$ cat config.mk
export PLATFORM = asap7
export DESIGN_NAME = mem_arbiter
export DESIGN_NICKNAME = d
export VERILOG_FILES = /design/src/rtl/mem_arbiter.sv
export SDC_FILE = /design/constraint.sdc
export NUM_CORES = 1
export LEC_CHECK = 0
export ABC_CLOCK_PERIOD_IN_PS = 422
export BUFFER_PORTS_ARGS = -buffer_cell BUFx4_ASAP7_75t_R
export CAP_MARGIN = 5
export CORE_UTILIZATION = 40
export CORNER = BC
export DETAILED_ROUTE_END_ITERATION = 8
export GPL_TIMING_DRIVEN = 0
export PLACE_DENSITY = 0.66
export SYNTH_ARGS = -nofsm -noshare
export SYNTH_HDL_FRONTEND = slang
export SYNTH_SLANG_ARGS = --single-unit
$ cat constraint.sdc
# times in ps, capacitances in fF
create_clock -name clk -period 422 [get_ports clk]
set_clock_uncertainty 5 [all_clocks]
set_input_delay 63.3 -clock clk [delete_from_list [all_inputs] [get_ports clk]]
set_output_delay 63.3 -clock clk [all_outputs]
set_load 3 [all_outputs]
$ cat src/rtl/mem_arbiter.sv
// Fixed-latency sequencer sharing one single-port memory between the
// instruction-fetch and data-memory requesters; data side wins ties.
//
// state   | meaning
// --------+-----------------------------------------------------------
// IDLE    | no access in flight, arbitrating dm_req over if_req
// BUSY_IF | fetch command issued, counting toward read latency
// BUSY_DM | data command issued, one cycle for writes, LATENCY for reads
// DONE_IF | if_ready pulse, requests ignored, back to IDLE
// DONE_DM | dm_ready pulse, requests ignored, back to IDLE
module mem_arbiter #(
  parameter int ADDR_W  = 10,
  parameter int LATENCY = 2
) (
  input  logic              clk,
  input  logic              rst,
  input  logic              if_req,
  input  logic [ADDR_W-1:0] if_addr,
  output logic [31:0]       if_rdata,
  output logic              if_ready,
  input  logic              dm_req,
  input  logic              dm_we,
  input  logic [3:0]        dm_be,
  input  logic [ADDR_W-1:0] dm_addr,
  input  logic [31:0]       dm_wdata,
  output logic [31:0]       dm_rdata,
  output logic              dm_ready,
  output logic              mem_en,
  output logic              mem_we,
  output logic [3:0]        mem_be,
  output logic [ADDR_W-1:0] mem_addr,
  output logic [31:0]       mem_wdata,
  input  logic [31:0]       mem_rdata,
  output logic              stall
);

  typedef enum logic [2:0] {IDLE, BUSY_IF, BUSY_DM, DONE_IF, DONE_DM} state_t;

  localparam logic [3:0] LAT_CNT = 4'(LATENCY);

  state_t            state_q, state_d;
  logic [3:0]        cnt_q, cnt_d;
  logic              mem_en_q, mem_en_d;
  logic              mem_we_q, mem_we_d;
  logic [3:0]        mem_be_q, mem_be_d;
  logic [ADDR_W-1:0] mem_addr_q, mem_addr_d;
  logic [31:0]       mem_wdata_q, mem_wdata_d;
  logic [31:0]       if_rdata_q, if_rdata_d;
  logic [31:0]       dm_rdata_q, dm_rdata_d;
  logic              if_ready_q, if_ready_d;
  logic              dm_ready_q, dm_ready_d;

  always_comb begin
    state_d     = state_q;
    cnt_d       = cnt_q;
    mem_en_d    = 1'b0;
    mem_we_d    = mem_we_q;
    mem_be_d    = mem_be_q;
    mem_addr_d  = mem_addr_q;
    mem_wdata_d = mem_wdata_q;
    if_rdata_d  = if_rdata_q;
    dm_rdata_d  = dm_rdata_q;
    if_ready_d  = 1'b0;
    dm_ready_d  = 1'b0;

    case (state_q)
      IDLE: begin
        cnt_d = 4'd0;
        if (dm_req) begin
          state_d     = BUSY_DM;
          cnt_d       = 4'd1;
          mem_en_d    = 1'b1;
          mem_addr_d  = dm_addr;
          mem_we_d    = dm_we;
          mem_be_d    = dm_we ? dm_be : 4'd0;
          mem_wdata_d = dm_we ? dm_wdata : 32'd0;
        end else if (if_req) begin
          state_d     = BUSY_IF;
          cnt_d       = 4'd1;
          mem_en_d    = 1'b1;
          mem_addr_d  = if_addr;
          mem_we_d    = 1'b0;
          mem_be_d    = 4'd0;
          mem_wdata_d = 32'd0;
        end
      end

      BUSY_IF: begin
        cnt_d = cnt_q + 4'd1;
        if (cnt_q == LAT_CNT) begin
          if_rdata_d = mem_rdata;
          if_ready_d = 1'b1;
          state_d    = DONE_IF;
          cnt_d      = 4'd0;
        end
      end

      BUSY_DM: begin
        cnt_d = cnt_q + 4'd1;
        // Writes retire after the strobe cycle and leave dm_rdata alone.
        if (mem_we_q) begin
          if (cnt_q == 4'd1) begin
            dm_ready_d = 1'b1;
            state_d    = DONE_DM;
            cnt_d      = 4'd0;
          end
        end else if (cnt_q == LAT_CNT) begin
          dm_rdata_d = mem_rdata;
          dm_ready_d = 1'b1;
          state_d    = DONE_DM;
          cnt_d      = 4'd0;
        end
      end

      DONE_IF, DONE_DM: begin
        state_d = IDLE;
        cnt_d   = 4'd0;
      end

      default: begin
        state_d = IDLE;
        cnt_d   = 4'd0;
      end
    endcase
  end

  always_ff @(posedge clk or posedge rst) begin
    if (rst) begin
      state_q     <= IDLE;
      cnt_q       <= 4'd0;
      mem_en_q    <= 1'b0;
      mem_we_q    <= 1'b0;
      mem_be_q    <= 4'd0;
      mem_addr_q  <= '0;
      mem_wdata_q <= 32'd0;
      if_rdata_q  <= 32'd0;
      dm_rdata_q  <= 32'd0;
      if_ready_q  <= 1'b0;
      dm_ready_q  <= 1'b0;
    end else begin
      state_q     <= state_d;
      cnt_q       <= cnt_d;
      mem_en_q    <= mem_en_d;
      mem_we_q    <= mem_we_d;
      mem_be_q    <= mem_be_d;
      mem_addr_q  <= mem_addr_d;
      mem_wdata_q <= mem_wdata_d;
      if_rdata_q  <= if_rdata_d;
      dm_rdata_q  <= dm_rdata_d;
      if_ready_q  <= if_ready_d;
      dm_ready_q  <= dm_ready_d;
    end
  end

  assign mem_en    = mem_en_q;
  assign mem_we    = mem_we_q;
  assign mem_be    = mem_be_q;
  assign mem_addr  = mem_addr_q;
  assign mem_wdata = mem_wdata_q;
  assign if_rdata  = if_rdata_q;
  assign dm_rdata  = dm_rdata_q;
  assign if_ready  = if_ready_q;
  assign dm_ready  = dm_ready_q;

  // Combinational so the pipeline freezes in the same cycle a request appears.
  assign stall = (if_req & ~if_ready_q) | (dm_req & ~dm_ready_q);

endmodule

## Yosys cells after proc, flatten, opt, wreduce, memory -nomap -nowiden

Index checks and enable logic that the tools add are counted.

| word-level totals | value |
|---|---|
| output and inout bits | 115 |
| bits of input ports | 93 |
| logic and storage cells | 63 |
| register bits | 121 |

| operators by class | value |
|---|---|
| muxes and demuxes | 31 |
| eq/ne operators | 8 |
| bitwise gates (word level) | 6 |
| reduce and logical (&&, ||, !) cells | 6 |
| $add $sub $neg | 1 |

Operators with widths:

| cell | number |
|---|---|
| 32-bit 2-to-1 mux | 3 |
| 4-bit 2-to-1 mux | 6 |
| 10-bit 2-to-1 mux | 2 |
| 3-bit 2-to-1 mux | 6 |
| 1-bit 2-to-1 mux | 12 |
| 4-bit one-hot mux with 3 select lines | 1 |
| 3-bit inequality test, second input constant | 3 |
| 3-bit one-hot mux with 3 select lines | 1 |
| 4-bit by 1-bit adder with 4-bit output, second input constant | 1 |
| 4-bit by 1-bit == test with 1-bit output, second input constant | 1 |
| 4-bit by 2-bit == test with 1-bit output, second input constant | 1 |
| 2-bit AND reduction | 2 |
| 4-bit AND reduction | 1 |
| 3-bit by 1-bit == test with 1-bit output, second input constant | 1 |
| 3-bit by 2-bit == test with 1-bit output, second input constant | 1 |
| 3-bit logical NOT | 1 |
| 1-bit NOT | 3 |
| 3-bit AND reduction | 1 |
| 1-bit AND | 2 |
| 2-bit inequality test, second input constant | 1 |
| 2-bit nonzero test | 1 |
| 1-bit bitwise OR | 1 |

## Depth between registers and ports, before layout

Gate-level depths: netlist of the first run.

| logic depth | value |
|---|---|
| depth after elaboration | 4 |
| depth in mapped cells | 7 |
| depth with buffers taken out | 5 |

## Worst setup path after synthesis of the first run

Ideal clock, no wire load.

| path | value |
|---|---|
| kind | register to register |
| start point | register state_q[2] |
| end point | register dm_rdata_q[10], in the netlist dm_rdata[10] |
| data required time | 402.3 ps |
| setup time | 14.7 ps |
| data arrival time | 169.1 ps |
| setup slack | 233.3 ps |
| cell stages (with the launch flop) | 6 |
| buffers on the path | 1 |
| clock period less this slack | 188.7 ps |
| cell sequence | DFFASRHQNx1 NAND2x1 NOR2x1 NAND2x2 BUFx2 OA21x2 |

| between the ends | value |
|---|---|
| word-level cells in the longest chain between the ends | 2 |

Ends and longest elaborated chain:

| item | RTL line | RTL |
|---|---|---|
| from (decl) | 41 | `state_t state_q, state_d;` |
| from (signal assigned) | 141 | `state_q <= state_d;` |
| 3-bit by 2-bit == test with 1-bit output | 66 | `case (state_q)` |
| 3-bit AND reduction (no source line) | - |  |
| to (signal assigned) | 149 | `dm_rdata_q <= dm_rdata_d;` |
| to (decl) | 49 | `logic [31:0] dm_rdata_q, dm_rdata_d;` |

Every way passes these cells.
A chain may end at the register's enable or synchronous reset.

## Final worst setup path of the first run

| path | value |
|---|---|
| start point | register mem_we_q, in the netlist mem_we |
| end point | output mem_we |

RTL lines:

| item | RTL line | RTL |
|---|---|---|
| from (decl) | 44 | `logic mem_we_q, mem_we_d;` |
| from (signal assigned) | 144 | `mem_we_q <= mem_we_d;` |
| to (decl) | 29 | `output logic mem_we,` |

No word-level cell between the ends.

==> results of run 1 <==
-- state kept, by name, indices dropped and copies added, names as in the netlist --
name / flops
if_rdata: 32
mem_wdata: 32
mem_we: 1
mem_addr: 10
dm_rdata: 32
cnt_q: 4
mem_en: 1
if_ready: 1
dm_ready: 1
state_q: 3
mem_be: 4
-- critical path, cell delays in order (launching register included) --
cell,delay (ps)
DFFASRHQNx1,48
INVx1,19
BUFx4,25
-- how the worst max path moves through the flow --
stage | end | start | cells after the start | slack (ps)
after floorplan | cnt_q[0]$_DFF_PP0_ | rst | 1 | 129
final | mem_we | mem_we$_DFFE_PP0P_ | 2 | 201
after CTS | mem_we | mem_we$_DFFE_PP0P_ | 2 | 200
after global placement | dm_rdata[4]$_DFFE_PP0P_ | rst | 2 | 53
after detailed placement | dm_rdata[24]$_DFFE_PP0P_ | state_q[2]$_DFFE_PP0P_ | 5 | 212
after global routing | mem_we | mem_we$_DFFE_PP0P_ | 2 | 195
-- power breakdown --
part           switching (W)  leakage (nW)  internal, W  total [W]
sequential         0.0000792          13.6     0.000719   0.000798
clock               0.000173          5.13     0.000347   0.000520
combinational       0.000605          38.1     0.000653    0.00126
-- routing by layer --
metal	global-route usage [%]	vias up	part of all wire, %
M1	-	2187	-
M2	19.17	3144	37
M3	17.29	362	48
M4	2.903	137	8.0
M5	4.693	0	6.9
M6	0	0	0
M7	0	-	0
-- logic make-up (layout without fill, tap and decap cells) --
kind of cell / count (synthesis) / in the layout
AOI/OAI and AO/OA: 168 / 168
buffers and inverters: 159 / 399
DFF: 121 / 121
and+or+nand+nor: 58 / 58
xor gates and xnor gates: 2 / 2
other: 1 / 121
-- cell usage in the layout (no fill, tap or decap), types with 2 or more instances in the layout --
cell type	count
BUFx6f	7
OA211x2	12
OR3x1	2
BUFx2	22
INVx4	4
OAI21x1	4
INVx1	129
DFFASRHQNx1	121
BUFx8	3
OR2x4	3
BUFx4	208
XOR2x2	2
BUFx16f	2
AND3x1	3
AO22x1	38
OA21x2	66
TIEHIx1	121
AOI21x1	10
NAND2x2	2
NAND2x1	13
BUFx3	2
BUFx12	5
BUFx10	16
OR2x2	30
AO21x1	36
OAI22x1	2
-- area by class of cell --
class / instances / area [µm²]
multi-input cells: 228 / 24.09
clock buffers: 28 / 5.278
inverters: 131 / 5.803
well taps: 102 / 2.974
plain buffers: 28 / 2.581
repair buffers: 209 / 21.77
tie cells: 121 / 5.293
flip-flops and latches: 121 / 45.87
fillers: 1009 / 77.93
clock inverters: 3 / 0.2624
-- cells in the mapped netlist (3+ instances only) --
| master | number | share of area [%] |
|---|---|---|
| AO21x1 | 36 | 4.0 |
| OA21x2 | 66 | 8.6 |
| OA211x2 | 12 | 1.8 |
| INVx1 | 130 | 7.3 |
| AO22x1 | 38 | 6.4 |
| DFFASRHQNx1 | 121 | 59 |
| OR2x4 | 3 | 0.45 |
| BUFx2 | 19 | 1.8 |
| OR2x2 | 30 | 3.3 |
| OAI21x1 | 4 | 0.60 |
| NAND2x1 | 13 | 1.5 |
| BUFx6f | 7 | 1.3 |
| AND3x1 | 3 | 0.33 |
| AOI21x1 | 10 | 1.5 |
-- metrics by stage --
stage | worst slack [ps] | utilization, %
after floorplan | 129.3 | -
after global placement | 53.30 | 56.14
after detailed placement | 211.9 | 56.49
after CTS | 199.8 | 59.38
after global routing | 195.4 | 59.38
final | 201.1 | 59.38
==> summary.md, run 1 <==
| Metric | Value |
|---|---|
| Placed Area | `between 100 and 150 µm²` |
| Post-CTS Setup Inserts | `0` |
| Synth Instances | `509` |
| Final Cell Area | `around 110 µm²` |
| Layout Nets | `950` |
| Non-Filler Instances | `around 970` |
| Post-synthesis adder-cell area fraction | `0%` |
| Gr ovfl total | `0` |
| Number of global-route vias before repair | `~5.9k` |
| Compound-Gate Fraction of Synth Area | `between 20% and 30%` |
| Final worst path period need | `roughly 220 ps` |
| Total number of vias | `5830` |
| Sink Count | `between 100 and 150` |
| Routed via count divided by cell count | `roughly 6` |
| Simple-gate share of the synthesized area | `under 10%` |
| Reg2Reg Depth | `5` |
| IO Port Bufs | `between 200 and 250` |
| Leak | `between 50 and 60 nW` |
| Final wirelength | `around 1800 µm` |
| Root Driver | `BUFx4` |
| Worst hold slack | `~4.6 ps` |
| Capturing point of the worst reg2reg path | `dm_rdata[23]$_DFFE_PP0P_` |
| Reg2Reg Setup Slack | `a little over 200 ps` |
| Setup CP Type | `register to output port` |
| Wire length on M4 | `around 150 µm` |
| Least-Margin Pin Slew | `107.7 ps` |
| Hold Fails Final Rpt | `0` |
| Cts-stage hold buffer count | `0` |
| Largest net degree at the start of global routing | `61` |
| Placer congestion estimate | `~0.56` |
| Synthesized flop and latch total | `between 100 and 150` |
| WL/cell | `between 1.5 and 2 µm` |
| Initial core utilization | `40.84%` |
| Outcome | `finished clean` |
| WL M2 | `between 600 and 700 µm` |
| Register area share after synthesis | `between 50 and 60%` |
| Max_slew headroom | `around 66%` |
| CTS clk-pin slew, worst paths | `between 9 and 10 ps` |
| Critical Path AT | `around 150 ps` |
| Ratio of cells with drive above 1 in the final layout | `44.65%` |
| Clock Latency Late Sink | `roughly 60 ps` |
| Syn. warnings | `1` |
| RSZ-0062 raised after global routing | `no` |
| Xor/xnor cell area share of the yosys netlist | `0.4094%` |
| Total CTS buffers | `17` |
| Tot Pwr | `about 0.0026 W` |
| Die span in x | `roughly 16 µm` |
| Worst EP required | `354 ps` |
| CTS Buffer Depth | `2` |
| Async SR Flop Fraction | `100.0%` |
| HP Class | `input pin to asynchronous set/reset pin` |
| Drt first pass iters | `4` |
| Synth unique cells | `26` |
| Maximum VDD drop | `6.236 mV` |
| Fmax | `about 4500 MHz` |
| Max Slew Vio Count | `0` |
| Post-Syn Area | `between 70 and 80 µm²` |
| P&R area growth vs syn | `45.39%` |
| Total GRT Usage | `8.918%` |
| Post-CTS sizing | `0` |
| Routed Antenna Nets | `0` |
| CTS tree | `built` |
| M3 wire len | `880 µm` |
| Largest family of logic cells by synthesized area | `compound AO/OA/AOI/OAI gates` |
| Fin crit share | `around 52%` |
| Crit path capture type | `output port` |
| Avg Inst Size Synth | `between 0.15 and 0.2 µm²` |
| Core area | `between 150 and 200 µm²` |
| First-pass GRT wire length | `2949 µm` |
| Pwr per Cell Area | `around 23000 mW/mm²` |
| Full die area | `~260 µm²` |
| TNS Setup | `0 ps` |
| Site Rows | `just over 50` |
| Top FF cell, synth | `DFFASRHQNx1` |
| Die Ht | `16.00 µm` |
| Top-level port count | `approximately 210` |
| Startpoint types | `register` |
| Hpwl dp | `around 1400 µm` |
| Max_cap viols | `0` |
| Worst R2R Start | `state_q[2]$_DFFE_PP0P_` |
| Setup Viol. Count Final | `0` |
| Post-placement cell count | `940` |
| Inserted Diodes | `0` |
| Drt drc | `0` |
| Max Fanout on Critical Path | `4` |
| Initial DRC count | `127` |
| H-tree depth | `4` |
(Power assumes the default switching activity.)
==> run 2: changes to the inputs <==
--- a/config.mk
+++ b/config.mk
@@ -5,7 +5,7 @@
 export SDC_FILE = /design/constraint.sdc
 export NUM_CORES = 1
 export LEC_CHECK = 0
-export ABC_CLOCK_PERIOD_IN_PS = 422
+export ABC_CLOCK_PERIOD_IN_PS = 232
 export BUFFER_PORTS_ARGS = -buffer_cell BUFx4_ASAP7_75t_R
 export CAP_MARGIN = 5
 export CORE_UTILIZATION = 40
==> constraint.sdc (replaced) <==
# times in ps, capacitances in fF
create_clock -name clk -period 232 [get_ports clk]
set_clock_uncertainty 5 [all_clocks]
set_input_delay 34.8 -clock clk [delete_from_list [all_inputs] [get_ports clk]]
set_output_delay 34.8 -clock clk [all_outputs]
set_load 3 [all_outputs]
==> run 2 against run 1 <==
  * Via count rose by 12%
  * Clock power rose by 68%
  * Critical path type is now register to register
  * Critical endpoint is now dm_rdata[20]$_DFFE_PP0P_
  * Sequential share of layout area fell by 3.5 points
==> summary.md, run 2 (synthesis results as in run 1) <==
| Metric | Value |
|---|---|
| Critical Path AT | `between 200 and 300 ps` |
| WL M2 | `a little under 700 µm` |
| Top delay family on crit path | `simple AND/OR/NAND/NOR gates` |
| Max Slew Vio Count | `0` |
| Leak | `roughly 63 nW` |
| Core area | `approximately 190 µm²` |
| Max Fanout on Critical Path | `10` |
| Commonest cells after routing, fill and taps aside | `BUFx4, BUFx2, INVx1` |
| Setup CP Type | `register to register` |
| Levels on crit path | `5` |
| Final wirelength | `approximately 2000 µm` |
| Fin crit share | `93.08%` |
| Die Ht | `16.00 µm` |
| CTS tree | `built` |
| Worst Min Path Start | `dm_addr[4]` |
| Hpwl dp | `about 1400 µm` |
| Reg2Reg Setup Slack | `around 16 ps` |
| RSZ-0062 raised after global routing | `no` |
| Routed Antenna Nets | `0` |
| CTS clk-pin slew, worst paths | `roughly 11 ps` |
| Pwr per Cell Area | `37570 mW/mm²` |
| Crit path cell chain | `NAND2x1, NOR2x1, NAND2x2, BUFx2, OA21x2` |
| Total CTS buffers | `17` |
| Drt first pass iters | `3` |
| Drt drc | `0` |
| IO Port Bufs | `between 200 and 250` |
| Max_cap viols | `0` |
| Worst R2R Start | `state_q[2]$_DFFE_PP0P_` |
| Worst Path Buf+Inv | `1` |
| Crit path capture type | `register` |
| Inserted Diodes | `0` |
| Initial core utilization | `40.84%` |
| Commonest non-fill, non-tap cell in the layout | `BUFx4` |
| Fmax | `approximately 4600 MHz` |
| H-tree depth | `4` |
| TNS Setup | `0 ps` |
| Least-Margin Pin Slew | `about 100 ps` |
| P&R area growth vs syn | `59.21%` |
| Post-CTS Setup Inserts | `0` |
| Capturing point of the worst reg2reg path | `dm_rdata[20]$_DFFE_PP0P_` |
| Total GRT Usage | `9.523%` |
| Routed via count divided by cell count | `approximately 5.8` |
| Crit path from | `state_q[2]$_DFFE_PP0P_` |
| Startpoint types | `register` |
| Reg2Reg Depth | `5` |
| Slowest-stage cell, CP | `DFFASRHQNx1` |
| Post-placement cell count | `940` |
| Outcome | `finished clean` |
| Wire length on M4 | `between 150 and 200 µm` |
| WL/cell | `between 1.5 and 2 µm` |
| Ratio of cells with drive above 1 in the final layout | `53.07%` |
| Layout Nets | `approximately 1.1k` |
| Final worst path period need | `216.0 ps` |
| Non-Filler Instances | `between 1k and 1.5k` |
| Post-Place Worst Slack | `21.84 ps` |
| Worst EP required | `between 200 and 300 ps` |
| HP Class | `input pin to register` |
| CTS Buffer Depth | `2` |
| Final setup margin | `16.05 ps` |
| Total number of vias | `about 6.5k` |
| Clock Latency Late Sink | `slightly above 60 ps` |
| Final Util | `between 60% and 70%` |
| Maximum VDD drop | `approximately 9.1 mV` |
| M3 wire len | `~1000 µm` |
| Hold Fails Final Rpt | `0` |
| Critical path endpoint | `dm_rdata[20]$_DFFE_PP0P_` |
| Setup Viol. Count Final | `0` |
| First-pass GRT wire length | `3181 µm` |
| Site Rows | `just over 50` |
| Placer congestion estimate | `around 0.56` |
| Max_slew headroom | `between 60% and 70%` |
| Largest net degree at the start of global routing | `54` |
| Root Driver | `BUFx4` |
| Die span in x | `~16 µm` |
| Max incr delay on CP | `between 50 and 60 ps` |
| Gr ovfl total | `0` |
| Full die area | `between 200 and 300 µm²` |
| Number of global-route vias before repair | `between 6k and 7k` |
| Initial DRC count | `89` |
| Top-level port count | `208` |
| Sink Count | `121` |
-- run 2: metrics by stage --
step | hold slack, ps | power, W | cell area (µm²)
global placement | 34.30 | 0.003743 | 107.7
finish | 2.571 | 0.004687 | 124.7
global route | 0.3575 | 0.004835 | 124.7
floorplan | 31.75 | 0.002893 | 83.62
detailed placement | 34.47 | 0.003762 | 108.4
CTS | 0.003206 | 0.004695 | 123.7
-- run 2: worst min-delay path by stage --
stage | endpoint | slack (ps) | cells after the start
2_1_floorplan | mem_be[0]$_DFFE_PP0P_ | 32 | 1
3_3_place_gp | mem_addr[2]$_DFFE_PP0P_ | 34 | 1
3_5_place_dp | mem_addr[5]$_DFFE_PP0P_ | 34 | 1
4_1_cts | dm_rdata[20]$_DFFE_PP0P_ | 0.003 | 3
5_1_grt | mem_addr[4]$_DFFE_PP0P_ | 0.4 | 4
6_report | mem_addr[4]$_DFFE_PP0P_ | 3 | 4
-- run 2: worst register-to-register path, stage by stage (launching register included) --
cell and delay [ps]:
DFFASRHQNx1 57, NAND2x1 27, NOR2x1 32, NAND2x2 28, BUFx2 30, OA21x2 23
-- run 2: per-layer routing --
metal	vias to the layer above	global-route usage, %	share of wire [%]
M3	399	20.58	52
M5	0	4.003	6.3
M1	2498	-	-
M4	133	3.100	7.6
M2	3513	18.80	34
M7	-	0	0
M6	0	0	0
-- run 2: power breakdown --
group          total [W]  switching (W)  internal [W]  leakage, nW
sequential       0.00145       0.000148       0.00131         13.6
combinational    0.00236        0.00112       0.00124         44.9
clock           0.000875       0.000360      0.000515         4.62
total            0.00469        0.00163       0.00306         63.2
-- run 2: timing repair --
item	CTS	global route
hold buffers	140	15
resized for setup	0	0
hold endpoints to repair	119	12
-- run 2: cell type report --
| cell class | count | area [µm²] |
|---|---|---|
| buffer | 28 | 2.581 |
| clock inverter | 12 | 1.064 |
| timing repair buffer | 364 | 33.07 |
| fill | 1010 | 67.10 |
| tie | 121 | 5.293 |
| multi-input combinational | 228 | 24.09 |
| tap | 102 | 2.974 |
| sequential | 121 | 45.87 |
| inverter | 131 | 5.803 |
| clock buffer | 20 | 4.010 |
==> run 3: changes to the inputs <==
--- a/config.mk
+++ b/config.mk
@@ -5,9 +5,11 @@
 export SDC_FILE = /design/constraint.sdc
 export NUM_CORES = 1
 export LEC_CHECK = 0
+export ABC_AREA = 1
 export ABC_CLOCK_PERIOD_IN_PS = 232
 export BUFFER_PORTS_ARGS = -buffer_cell BUFx4_ASAP7_75t_R
 export CAP_MARGIN = 5
+export CORE_MARGIN = 1.5
 export CORE_UTILIZATION = 40
 export CORNER = BC
 export DETAILED_ROUTE_END_ITERATION = 8
==> run 3 against run 2 <==
  * Fmax increased by 12%
  * Die area rose by 18%
  * Register-to-register slack better by 24 ps
  * Critical path depth increased by 1
  * Flip-flop and latch count unchanged
  * Final area is 2.5% higher
  * Count of clock-buffer cells in the layout is 4 higher
  * Power about the same
  * Synthesized cell count grew 17%
  * Via count fell by 0.18%
  * Sequential share of layout area shrank 0.90 points
==> summary.md, run 3 <==
| Metric | Value |
|---|---|
| Outcome | `finished clean` |
| Synth Instances | `a little under 600` |
| Root Driver | `BUFx4` |
| Core area | `between 200 and 250 µm²` |
| Commonest non-fill, non-tap cell in the layout | `BUFx4` |
| Synth top cells by count | `INVx1, DFFASRHQNx1, NOR2x1` |
| Post-CTS Setup Inserts | `0` |
| Sink Count | `about 120` |
| Top-level port count | `~210` |
| IO Port Bufs | `roughly 200` |
| Fmax | `about 5200 MHz` |
| Final worst path period need | `between 150 and 200 ps` |
| Register area share after synthesis | `55.31%` |
| RSZ-0062 raised after global routing | `no` |
| Max incr delay on CP | `59 ps` |
| Clock Latency Late Sink | `around 60 ps` |
| Drt first pass iters | `4` |
| Post-Syn Area | `a little over 80 µm²` |
| Synthesized flop and latch total | `roughly 120` |
| Gr ovfl total | `0` |
| Least-Margin Pin Slew | `119.5 ps` |
| P&R area growth vs syn | `54.18%` |
| Ratio of cells with drive above 1 in the final layout | `38.34%` |
| Top delay family on crit path | `flip-flops` |
| Top-count cell post-synth | `INVx1` |
| Max Fanout on Critical Path | `10` |
| Commonest cells after routing, fill and taps aside | `BUFx4, INVx1, BUFx2` |
| Startpoint types | `register` |
| WL/cell | `~1.7 µm` |
| First-pass GRT wire length | `around 3200 µm` |
| Die Ht | `about 17 µm` |
| Slowest-stage cell, CP | `DFFASRHQNx1` |
| Crit path cell chain | `NAND2x2, NOR2x2, NAND2x2, BUFx6f, BUFx3, AO21x1` |
| Max Slew Vio Count | `0` |
| Post-CTS sizing | `0` |
| Drt drc | `0` |
| Async SR Flop Fraction | `100.0%` |
| Worst Path Buf+Inv | `2` |
| H-tree depth | `4` |
| Avg Inst Size Synth | `0.1398 µm²` |
| Initial core utilization | `about 41%` |
| HP Class | `input pin to register` |
| Routed via count divided by cell count | `approximately 5.5` |
| Top cell type's share of synthesized area | `between 50% and 60%` |
| Final wirelength | `2014 µm` |
| Area used by multi-input combinational logic | `around 26 µm²` |
| Placer congestion estimate | `about 0.55` |
| Total number of vias | `approximately 6.5k` |
| Ranking of synthesized cells by area | `DFFASRHQNx1, NOR2x1, AO21x1` |
| Total CTS buffers | `17` |
| Worst EP required | `273 ps` |
| Layout Nets | `around 1.2k` |
| Syn. warnings | `1` |
| Total GRT Usage | `between 8 and 9%` |
| Maximum VDD drop | `roughly 8.9 mV` |
| CTS Buffer Depth | `2` |
| Number of global-route vias before repair | `between 6k and 7k` |
| Largest net degree at the start of global routing | `56` |
| Setup Viol. Count Final | `0` |
| Crit path capture type | `register` |
| Final Util | `about 63%` |
| Reg area | `45.87 µm²` |
| Filler cells | `1097` |
| Max_cap viols | `0` |
| Top FF cell, synth | `DFFASRHQNx1` |
| Inserted Diodes | `0` |
| Initial DRC count | `79` |
| Area leader, netlist | `DFFASRHQNx1` |
| Routed Antenna Nets | `0` |
| Site Rows | `52` |
| Tot Pwr | `approximately 0.0047 W` |
| Setup CP Type | `register to register` |
| TNS Setup | `0 ps` |
| Hold Fails Final Rpt | `0` |
| Full die area | `302.7 µm²` |
| Synth unique cells | `25` |
| CTS tree | `built` |
| Die span in x | `17.40 µm` |
| Pwr per Cell Area | `around 37000 mW/mm²` |
| Hpwl dp | `1463 µm` |
| CTS clk-pin slew, worst paths | `around 10 ps` |
| Max_slew headroom | `62.64%` |
| Leak | `roughly 65 nW` |
| Critical Path AT | `between 200 and 250 ps` |
| Fin crit share | `82.88%` |
| CP dominant cell by count | `NAND2x2` |
[run 3: changes by cell type in the layout (fill, tap and decap cells not counted), sizes merged, moves of 8 or more]
cell | before | now
OA21 | 66 | 3
AO22 | 38 | 1
INV | 143 | 172
AOI21 | 10 | 2
OA211 | 12 | 0
OR2 | 33 | 1
AO21 | 36 | 90
NAND2 | 15 | 41
NOR2 | 1 | 97
OAI21 | 4 | 35
BUF | 412 | 394
[run 3: metrics by stage]
step / hold WS (ps) / setup slack (ps) / area (µm²) / cells
2_1_floorplan: 32.10 / 53.94 / 88.19 / 713
3_3_place_gp: 42.64 / 28.17 / 112.3 / 1023
3_5_place_dp: 42.66 / 42.33 / 112.9 / 1025
4_1_cts: 0.1690 / 40.39 / 127.8 / 1188
5_1_grt: 0.09191 / 33.04 / 127.9 / 1189
6_report: 2.269 / 39.71 / 127.9 / 1189
[run 3: where the power goes]
| group | internal (W) | total (W) | switching [W] |
|---|---|---|---|
| sequential | 0.00133 | 0.00151 | 0.000181 |
| combinational | 0.00112 | 0.00229 | 0.00116 |
| clock | 0.000576 | 0.000895 | 0.000319 |
[run 3: area by class of cell]
type	count	area share (%)
buffer	27	2.771
clock buffer	24	3.694
clock inverter	5	0.3079
inverter	167	5.781
multi-input combinational	277	20.42
sequential	121	35.87
tap	104	2.372
tie	121	4.139
timing repair buffer	343	24.64
[run 3: layer usage]
metal | up-vias | routed length [µm] | global-route usage, %
M1 | 2573 | - | -
M2 | 3455 | 769 | 17.79
M3 | 380 | 913 | 15.40
M4 | 123 | 220 | 3.877
M5 | 0 | 110 | 3.227
M6 | 0 | 0 | 0
M7 | - | 0 | 0
[run 3: final timing paths]
check | startpoint | to | slack, ps | cells after the start
max | cnt_q[0]$_DFF_PP0_ | if_rdata[14]$_DFFE_PP0P_ | 40 | 6
max in group asynchronous | rst | state_q[2]$_DFFE_PP0P_ | 140 | 5
min reg2reg | if_rdata[12]$_DFFE_PP0P_ | if_rdata[12]$_DFFE_PP0P_ | 43 | 2
max reg2reg | cnt_q[0]$_DFF_PP0_ | if_rdata[14]$_DFFE_PP0P_ | 40 | 6
min in group asynchronous | rst | mem_wdata[14]$_DFFE_PP0P_ | 9 | 4
min | mem_rdata[27] | dm_rdata[27]$_DFFE_PP0P_ | 2 | 4
[run 3: logic make-up (layout without fill, tap and decap cells)]
| group | after synthesis | in the layout | synth area share [%] |
|---|---|---|---|
| other | 1 | 121 | 0.05274 |
| xor gates and xnor gates | 1 | 1 | 0.1934 |
| AOI/OAI and AO/OA | 131 | 131 | 15.23 |
| DFF | 121 | 121 | 55.31 |
| buffers and inverters | 194 | 566 | 13.15 |
| and+or+nand+nor | 145 | 145 | 16.07 |
[run 3: repair_timing]
item	4_1_cts	5_1_grt
hold buffers	134	1
setup endpoints to repair	0	0
hold endpoints to repair	83	1
[run 3: worst register-to-register path: stages (launching register included)]
cell	delay, ps
DFFASRHQNx1	59
NAND2x2	23
NOR2x2	15
NAND2x2	14
BUFx6f	19
BUFx3	26
AO21x1	19
